File: src/rtl/data_bus_pkg.sv
// Shared types for the data-side bus arbiter: FSM states, length codes and the latched request.
// Package only; no timing or flow-control behaviour of its own.
package data_bus_pkg;

    typedef enum logic [1:0] {
        ST_IDLE = 2'd0,
        ST_BUS  = 2'd1,
        ST_RESP = 2'd2
    } state_t;

    localparam logic [1:0] LEN_BYTE = 2'd0;
    localparam logic [1:0] LEN_HALF = 2'd1;
    localparam logic [1:0] LEN_WORD = 2'd2;

    localparam int WS_W = 4;

    typedef struct packed {
        logic        rw;
        logic [1:0]  len;
        logic [31:0] addr;
        logic [31:0] wdata;
    } bus_req_t;

    // Writes and faulting accesses return zero so stale bus data never leaks out.
    function automatic logic [31:0] resp_data(input logic rw, input logic exc, input logic [31:0] rd);
        return (rw || exc) ? 32'd0 : rd;
    endfunction

endpackage

File: src/rtl/data_bus_arbiter_rr.sv
// Two-way round-robin pick: a lone requester wins, a tie goes to the one that did not win last.
// Purely combinational, zero latency; no backpressure of its own.
// Stateless so the instruction side can reuse it with its own `last` register.
module rr_arbiter2 (
    input  logic [1:0] req,
    input  logic       last,
    output logic [1:0] grant
);

    always_comb begin
        grant = req;
        if (req == 2'b11) begin
            grant = last ? 2'b01 : 2'b10;
        end
    end

endmodule

File: src/rtl/data_bus_arbiter.sv
// Shares data_bus between m0 (load/store) and m1 (debug/DMA); round-robin, one access at a time.
// Latency: gnt at t, bus t+1..t+1+WAIT_STATES, rvalid pulse at t+2+WAIT_STATES.
// Backpressure: requests simply wait (gnt low) while an access is in BUS or RESP.
module data_bus_arbiter
    import data_bus_pkg::*;
#(
    parameter int WAIT_STATES = 1
) (
    input  logic        clk,
    input  logic        reset_n,

    input  logic        m0_req,
    input  logic        m0_rw,
    input  logic [1:0]  m0_len,
    input  logic [31:0] m0_addr,
    input  logic [31:0] m0_wdata,
    output logic        m0_gnt,
    output logic        m0_rvalid,
    output logic [31:0] m0_rdata,
    output logic        m0_exc,

    input  logic        m1_req,
    input  logic        m1_rw,
    input  logic [1:0]  m1_len,
    input  logic [31:0] m1_addr,
    input  logic [31:0] m1_wdata,
    output logic        m1_gnt,
    output logic        m1_rvalid,
    output logic [31:0] m1_rdata,
    output logic        m1_exc,

    output logic        bus_rw,
    output logic [1:0]  bus_len,
    output logic [31:0] bus_addr,
    output logic [31:0] bus_write,
    input  logic [31:0] bus_read,
    input  logic        bus_exception
);

    state_t           state;
    logic             last;
    logic             owner;
    logic [WS_W-1:0]  cnt;
    bus_req_t         cur;
    logic [1:0]       resp_vld;
    logic [31:0]      resp_rdata;
    logic             resp_exc;
    logic [1:0]       win;
    logic             idle;

    rr_arbiter2 u_arb (
        .req   ({m1_req, m0_req}),
        .last  (last),
        .grant (win)
    );

    assign idle   = (state == ST_IDLE);
    assign m0_gnt = idle & win[0];
    assign m1_gnt = idle & win[1];

    // cur is only non-zero while in BUS, so the bus pins come straight off flops.
    assign bus_rw    = cur.rw;
    assign bus_len   = cur.len;
    assign bus_addr  = cur.addr;
    assign bus_write = cur.wdata;

    assign m0_rvalid = resp_vld[0];
    assign m1_rvalid = resp_vld[1];
    assign m0_rdata  = resp_vld[0] ? resp_rdata : 32'd0;
    assign m1_rdata  = resp_vld[1] ? resp_rdata : 32'd0;
    assign m0_exc    = resp_vld[0] & resp_exc;
    assign m1_exc    = resp_vld[1] & resp_exc;

    always_ff @(posedge clk or negedge reset_n) begin
        if (!reset_n) begin
            state      <= ST_IDLE;
            last       <= 1'b1;
            owner      <= 1'b0;
            cnt        <= '0;
            cur        <= '0;
            resp_vld   <= 2'b00;
            resp_rdata <= 32'd0;
            resp_exc   <= 1'b0;
        end else begin
            case (state)
                ST_IDLE: begin
                    if (win != 2'b00) begin
                        owner <= win[1];
                        last  <= win[1];
                        cnt   <= WS_W'(WAIT_STATES);
                        if (win[1]) begin
                            cur <= '{rw: m1_rw, len: m1_len, addr: m1_addr, wdata: m1_wdata};
                        end else begin
                            cur <= '{rw: m0_rw, len: m0_len, addr: m0_addr, wdata: m0_wdata};
                        end
                        state <= ST_BUS;
                    end
                end
                ST_BUS: begin
                    if (cnt == '0) begin
                        resp_rdata <= resp_data(cur.rw, bus_exception, bus_read);
                        resp_exc   <= bus_exception;
                        resp_vld   <= owner ? 2'b10 : 2'b01;
                        cur        <= '0;
                        state      <= ST_RESP;
                    end else begin
                        cnt <= cnt - WS_W'(1);
                    end
                end
                ST_RESP: begin
                    resp_vld <= 2'b00;
                    state    <= ST_IDLE;
                end
                default: begin
                    resp_vld <= 2'b00;
                    cur      <= '0;
                    state    <= ST_IDLE;
                end
            endcase
        end
    end

endmodule

File: config.mk
export PLATFORM = ihp-sg13g2
export DESIGN_NAME = data_bus_arbiter
export DESIGN_NICKNAME = d
export VERILOG_FILES = /design/src/rtl/data_bus_pkg.sv /design/src/rtl/data_bus_arbiter_rr.sv /design/src/rtl/data_bus_arbiter.sv
export SDC_FILE = /design/constraint.sdc
export NUM_CORES = 1
export LEC_CHECK = 0
export ABC_AREA = 0
export BUFFER_PORTS_ARGS = -buffer_cell sg13g2_buf_2
export CAP_MARGIN = 20
export CORE_MARGIN = 25
export CORE_UTILIZATION = 49
export DETAILED_ROUTE_END_ITERATION = 7
export GPL_TIMING_DRIVEN = 0
export PLACE_DENSITY = 0.93
export REMOVE_ABC_BUFFERS = 1
export SETUP_SLACK_MARGIN = 0.3
export SKIP_LAST_GASP = 1
export SLEW_MARGIN = 30
export SYNTH_ARGS = -nofsm -noshare
export SYNTH_HDL_FRONTEND = slang
export SYNTH_SLANG_ARGS = --single-unit
export TNS_END_PERCENT = 1
File: constraint.sdc
create_clock -name clk -period 1.1 [get_ports clk]
set_input_delay 0.165 -clock clk [delete_from_list [all_inputs] [get_ports clk]]
set_output_delay 0.165 -clock clk [all_outputs]
set_load 0.1 [all_outputs]
### Yosys cells after proc, flatten, opt, wreduce, memory -nomap -nowiden

Cells that the tools add are included.

| word-level totals | value |
|---|---|
| memories | 0 |
| logic and storage cells | 53 |
| bits in latches | 0 |
| flip-flop bits (word level) | 110 |
| output and inout port bits | 137 |
| bits in read-only memories | 0 |
| RAM bits | 0 |

| operators by class | value |
|---|---|
| muxes and demuxes | 18 |
| eq/ne operators | 6 |
| reductions and logical operators | 11 |
| bitwise operators | 6 |
| $mul | 0 |
| add/subtract/negate cells | 1 |
| divide/modulo/power cells | 0 |
| shifts and indexed selects | 0 |
| order comparisons | 0 |

Operator list:

| kind | count |
|---|---|
| $mux W67 | 3 |
| $pmux W67 S3 | 1 |
| $mux W32 | 3 |
| $mux W2 | 6 |
| $mux W4 | 2 |
| $pmux W2 S2 | 2 |
| $pmux W4 S2 | 1 |
| $reduce_and A2 Y1 | 4 |
| $reduce_and A3 Y1 | 2 |
| $and A1 B1 Y1 | 4 |
| $eq A2 B2 Y1 const B | 2 |
| $logic_not A4 Y1 | 1 |
| $ne A2 B2 Y1 const B | 2 |
| $reduce_bool A2 Y1 | 2 |
| $sub A4 B1 Y4 const B | 1 |
| $eq A2 B1 Y1 const B | 1 |
| $logic_not A2 Y1 | 1 |
| $ne A2 B1 Y1 const B | 1 |
| $not A1 Y1 | 2 |
| $logic_or A1 B1 Y1 | 1 |

### Depth between registers and ports, before layout

Gate-level depths: netlist of the first run.

| logic depth | value |
|---|---|
| word-level depth | 5 |
| gate-level depth with buffers | 8 |

### By module

From an unflattened synthesis of the first run, not the netlist that was laid out.

| unflattened totals | value |
|---|---|
| cell total of the unflattened synthesis | 802 |
| area, all modules | 12278.0 sq um |

By module, submodules not included:

| module | cells each | times used | area each (sq um) |
|---|---|---|---|
| data_bus_arbiter | 798 | 1 | 12245.3 |
| rr_arbiter2 | 4 | 1 | 32.7 |

### Least setup slack after synthesis of the first run

Ideal clock, no wire load.

| timing path | value |
|---|---|
| path kind | register to output |
| from | register state[0] |
| to | output m0_gnt |
| required time | 0.935 ns |
| path buffers | 3 |
| data arrival time | 1.267 ns |
| stages on the path, launching flop included | 7 |
| slack | -0.332 ns |
| path through | dfrbpq_1 > buf_8 > nor2_2 > buf_4 > buf_8 > nand2_1 > a21oi_1 |

| between the ends | value |
|---|---|
| cells in the longest elaborated chain, start to end | 2 |

Ends and longest elaborated chain:

| what | RTL line | text |
|---|---|---|
| start, declared | data_bus_arbiter.sv:40 | `state_t state;` |
| start signal, assigned | data_bus_arbiter.sv:76 | `state <= ST_IDLE;` |
| start signal, assigned | data_bus_arbiter.sv:96 | `state <= ST_BUS;` |
| start signal, assigned | data_bus_arbiter.sv:105 | `state <= ST_RESP;` |
| $logic_not A2 Y1 | data_bus_arbiter.sv:57 | `assign idle = (state == ST_IDLE);` |
| $and A1 B1 Y1 | data_bus_arbiter.sv:58 | `assign m0_gnt = idle & win[0];` |
| end, declared | data_bus_arbiter.sv:17 | `output logic m0_gnt,` |

Every way passes these cells.

### Worst setup path in the final report of the first run

Ends and elaborated chain as after synthesis.

==> results of run 1 <==
==> cell families after synthesis <==
logic type,count (synthesis),synth area share
simple gates,287,0.221
compound gates,112,0.0914
flops,110,0.480
buf+inv,75,0.0938
mux,70,0.113
==> cell usage after synthesis <==
library cell  instances
inv_2                 1
or2_1                 1
and2_2                1
nor2b_1               1
mux2_1               70
inv_1                 5
nand3_1               3
buf_16                2
nor2_1                4
buf_1                20
a22oi_1               3
o21ai_1             106
a21o_1                1
nor2b_2               1
a21oi_1               2
buf_4                20
nand2b_1              1
buf_2                10
buf_8                17
nor3_1                2
nand2_1             136
dfrbpq_1            110
nand4_1              67
and2_1               68
nor2_2                2
==> power by group <==
part | total [W] | internal [W] | switching (W)
combinational | 0.0111 | 0.00400 | 0.00708
sequential | 0.00790 | 0.00734 | 0.000557
clock | 0.00333 | 0.00218 | 0.00115
total | 0.0223 | 0.0135 | 0.00879
==> area by class of cell <==
| cell class | instances | area [µm²] | area share |
|---|---|---|---|
| Sequential cell | 110 | 5390 | 0.350 |
| Clock buffer | 17 | 749 | 0.0486 |
| Inverter | 6 | 34.5 | 0.00224 |
| Timing Repair Buffer | 442 | 4440 | 0.288 |
| Clock inverter | 2 | 10.9 | 0.000706 |
| Multi-Input combinational cell | 469 | 4790 | 0.311 |
==> repair_timing <==
item | CTS | global route
hold endpoints to repair | 0 | 0
setup buffers | 8 | 6
setup endpoints to repair | 277 | 287
pin swaps | 3 | 5
resized for setup | 108 | 29
==> tightest hold or removal path: cells and delay by family <==
family	cells	cell delay (ns)
AO/OA/AOI/OAI	1	0.04
buffers and inverters	1	0.06
AND/OR/NAND/NOR	1	0.03
==> stage by stage <==
stage,util,power (W)
floorplan,-,0.0159
global placement,0.584,0.0165
detailed placement,0.624,0.0178
CTS,0.686,0.0219
global route,0.694,0.0231
finish,0.694,0.0223
==> final timing paths <==
kind | start | to | slack, ns | depth (start not counted)
min in group asynchronous | reset_n | bus_write[13] | 0.37 | 3
max reg2reg | state[0] | bus_addr[18] | -0.26 | 10
max in group asynchronous | reset_n | bus_addr[28] | 0.15 | 5
min reg2reg | resp_rdata[15] | resp_rdata[15] | 0.29 | 2
min | bus_read[16] | resp_rdata[16] | 0.04 | 3
max | state[0] | m0_gnt | -0.28 | 7
==> sequential cells by signal (all words and copies together) (netlist names), 2 cells and up <==
signal      cells
bus_len         2
cnt             4
resp_vld        2
bus_write      32
state           2
resp_rdata     32
bus_addr       32
==> cell usage in the layout, fill, tap and decap left out, drive strengths merged <==
cell | synthesis | routed
nand3 | 3 | 3
dfrbpq | 110 | 110
nor3 | 2 | 2
nor2b | 2 | 2
or2 | 1 | 1
nand2b | 1 | 1
o21ai | 106 | 106
a22oi | 3 | 3
a21o | 1 | 1
and2 | 69 | 69
inv | 6 | 8
nor2 | 6 | 6
nand4 | 67 | 67
buf | 69 | 459
nand2 | 136 | 136
a21oi | 2 | 2
mux2 | 70 | 70
==> layer usage <==
| layer | global-route usage | vias to the layer above |
|---|---|---|
| Metal5 | 0 | - |
| Metal4 | 0.00243 | 6 |
| Metal1 | - | 3140 |
| Metal2 | 0.269 | 3047 |
| Metal3 | 0.191 | 216 |
==> impl_metrics.toml, run 1 <==
[sta]
finalSetupViolations = 158
tightestPinTransition_ns = 0.265
fmax_mhz = 723
drv_fanout = 1
period_needed_ns = 1.38
hold_viol = 0
maxSlewHeadroom = 0.894
fin_crit_sh = 1.26
grt_setup_unrepaired = "true"
whs_ns = 0.0385
finalMaxSlewViolations = 0
worst_slack_ns = -0.282
fin_tns_setup_ns = -23.30
skew_ns = 0.00470

[global_routing]
grt_pass1_wl_mm = 50.7
grt_max_degree = 17
grt_usage = 0.113
grt_overflow = 0
antenna_found_initial = 0
grt_pass1_vias = 6414

[route]
post_drt_wl_per_cell_um = 34.5
drt-vias-per-instance = 6.13
wl_metal2_mm = 17.6
top_layer_used = "Metal5"
drtPass1Iterations = 5
drtIter0Drc = 475
ant_nets = 0
drc = 0
wl_mm = 36.1
wl_metal3_mm = 17.4
wl_metal4_mm = 1.12
dr_total_vias = 6409

[worst_setup_path]
path_delay_family = "buffers and inverters"
cp_max_fo = 7
cp_cell_sequence = "nor2_2 > buf_8 > buf_2 > buf_8 > nand2_2 > a21oi_2 > buf_8"
startpoint_type = "flip-flop"
worst_setup_path_end_kind = "primary output"
critPathKind = "flip-flop to primary output"
crit_arrival_ns = 1.22
slowest_stage = "dfrbpq_2"
slowest_delay_ns = 0.20
cp.required_ns = 0.94
crit_top_cell = "buf_8"
cp_num_buf_inv = 4

[yosys]
ys_warn_count = 1
syn_area_per_cell_um2 = 17.2
ys_types = 25
syn_area_mm2 = 0.0112
synth_area_leaders = "dfrbpq_1 (48%), mux2_1 (11%), nand2_1 (8.8%), o21ai_1 (8.6%), nand4_1 (6.5%)"
synth_top_area_share = 0.480
syn_inst = 654
ys_ff_latch = 110
ys_seq_area_frac = 0.480
synth_area_leader_cell = "dfrbpq_1"

[clock_tree]
cts.htree.levels = 4
clock_path_buffers = 2
insertion_delay_ns = 0.29
cts_hold_buf = 0
cts_tree = "built"
path_clk_slew_ns = 0.03
cts_root_buffer = "buf_8"
cts_buffers = 17
cts.sinks = 110

[floorplan]
n_tap_cell = 0
die-area_mm2 = 0.0405
start_util = 0.505
die_w_um = 201
num_rows = 39
dieHeight_um = 201
core-area_mm2 = 0.0222
io_pins = 308

[layout]
nNetsFinal = 1217
fillers = 972
drive_above_1_share = 0.372
antenna_cells = 0
fin_cells = 1046
stdcell_area_mm2 = 0.0154
syn2layout_area_growth_pct = 37.4

[worst_hold_path]
min_path_type = "input pin to flip-flop"

[place]
numPortBuffers = 307
dp.final_hpwl_mm = 28.4
gp_congestion = 0.614
place_inst = 1013
place_area_mm2 = 0.0139
place_worst_setup_slack_ns = -1.06

[job]
drv_cap = 0

[pwr]
peakVddDrop_mv = 41.3
powerDensity_mw_per_mm2 = 1450
leakagePower_nw = 572

[run_status]
violations = "max-fanout violations, negative setup slack"
status = "complete, but fails checks"
(Power assumes the default switching activity.)
==> run 2, diff against run 1 <==
Settings changed: CORE_UTILIZATION 49 to 53, GPL_TIMING_DRIVEN 0 to unset, PLACE_DENSITY 0.93 to 0.95.
Clock period 1.1 ns to 1.7 ns, I/O delays scaled along.
==> impl_metrics.toml, run 2 (synthesis results as in run 1) <==
[run_status]
status = "complete, but fails checks"
violations = "max-fanout violations"

[sta]
hold_viol = 0
finalMaxSlewViolations = 0
grt_setup_unrepaired = "true"
fmax_mhz = 748
tightestPinTransition_ns = 0.325
period_needed_ns = 1.34
whs_ns = 0.133
worst_slack_ns = 0.363
maxSlewHeadroom = 0.870
fin_crit_sh = 0.787
skew_ns = 0.00330
drv_fanout = 1
finalSetupViolations = 0

[global_routing]
antenna_found_initial = 0
grt_pass1_vias = 6271
grt_overflow = 0
grt_usage = 0.106
grt_max_degree = 17
grt_pass1_wl_mm = 46.1

[clock_tree]
clock_path_buffers = 2
cts_root_buffer = "buf_8"
cts.htree.levels = 4
path_clk_slew_ns = 0.03
cts_tree = "built"
cts.sinks = 110
cts_buffers = 17
cts_hold_buf = 0
insertion_delay_ns = 0.29

[place]
dp.final_hpwl_mm = 26.7
numPortBuffers = 307
place_worst_setup_slack_ns = 0.323
place_area_mm2 = 0.0139
gp_congestion = 0.643

[floorplan]
io_pins = 308
dieHeight_um = 195
die_w_um = 195
die-area_mm2 = 0.0382
num_rows = 38
start_util = 0.539
core-area_mm2 = 0.0208
n_tap_cell = 0

[layout]
stdcell_area_mm2 = 0.0148
layout_common_cells = "buf_2 (302), nand2_1 (136), dfrbpq_1 (108)"
syn2layout_area_growth_pct = 32.3
antenna_cells = 0
nNetsFinal = 1204
drive_above_1_share = 0.339
layout_commonest_cell = "buf_2"
fin_util = 0.713

[worst_setup_path]
worst_setup_path_end_kind = "primary output"
cp_max_fo = 8
crit_arrival_ns = 1.08
slowest_stage = "dfrbpq_2"
cp_cell_sequence = "buf_2 > buf_2 > and2_1 > buf_4"
cp.required_ns = 1.44
critPathKind = "flip-flop to primary output"
cp_num_buf_inv = 3
crit_top_cell = "buf_2"
path_delay_family = "buffers and inverters"
slowest_delay_ns = 0.23
startpoint_type = "flip-flop"

[route]
drc = 0
wl_metal4_mm = 1.15
post_drt_wl_per_cell_um = 30.6
drt-vias-per-instance = 5.94
dr_total_vias = 6131
drtIter0Drc = 495
ant_nets = 0
wl_metal2_mm = 14.7
drtPass1Iterations = 5
wl_metal3_mm = 15.8
wl_mm = 31.6

[pwr]
peakVddDrop_mv = 30.3
powerDensity_mw_per_mm2 = 923
leakagePower_nw = 502
power_w = 0.0137

[worst_hold_path]
min_path_type = "input pin to flip-flop"

[job]
drv_cap = 0
-- run 2: changes by cell type in the layout (fill, tap and decap cells not counted), sizes merged --
cell / change
buf: -13
-- run 2: final cells by class --
class / instances / area [µm²]
multi-input cells: 469 / 4780
clock inverters: 2 / 10.9
inverters: 6 / 34.5
flip-flops and latches: 110 / 5390
repair buffers: 429 / 3880
clock buffers: 17 / 749
fillers: 910 / 5980
-- run 2: metal layers --
layer	track usage	share of wire	vias up
Metal1	-	-	3098
Metal2	0.240	0.46	2805
Metal3	0.188	0.50	224
Metal4	0.00160	0.036	4
Metal5	0	0.0017	-
-- run 2: metrics by stage --
| step | setup TNS [ns] | std cells |
|---|---|---|
| floorplan | -102.59 | 585 |
| global placement | 0 | 1010 |
| detailed placement | 0 | 1011 |
| CTS | 0 | 1033 |
| global route | 0 | 1033 |
| finish | 0 | 1033 |
-- run 2: power breakdown --
group          internal (W)  switching (W)
Clock               0.00141       0.000692
Combinational       0.00215        0.00431
Sequential          0.00475       0.000392
-- run 2: worst min-delay path, stage by stage --
cell and delay, ns:
buf_2 0.06, nand2_1 0.03, o21ai_1 0.04
-- run 2: repair_timing --
item,in CTS,in global routing
endpoints found under the setup margin,22,34
setup buffers,3,0
gates resized for setup,17,11
pin swaps,1,0
-- run 2: final timing paths --
check / startpoint / end / slack, ns / depth (start not counted)
min in group asynchronous: reset_n / bus_addr[19] / 0.23 / 1
setup reg to reg: state[1] / bus_write[20] / 0.37 / 9
hold reg to reg: cnt[3] / cnt[3] / 0.28 / 2
setup / recovery: resp_vld[0] / m0_rdata[20] / 0.36 / 4
hold / removal: bus_read[1] / resp_rdata[1] / 0.13 / 3
max in group asynchronous: reset_n / bus_addr[7] / 0.91 / 4
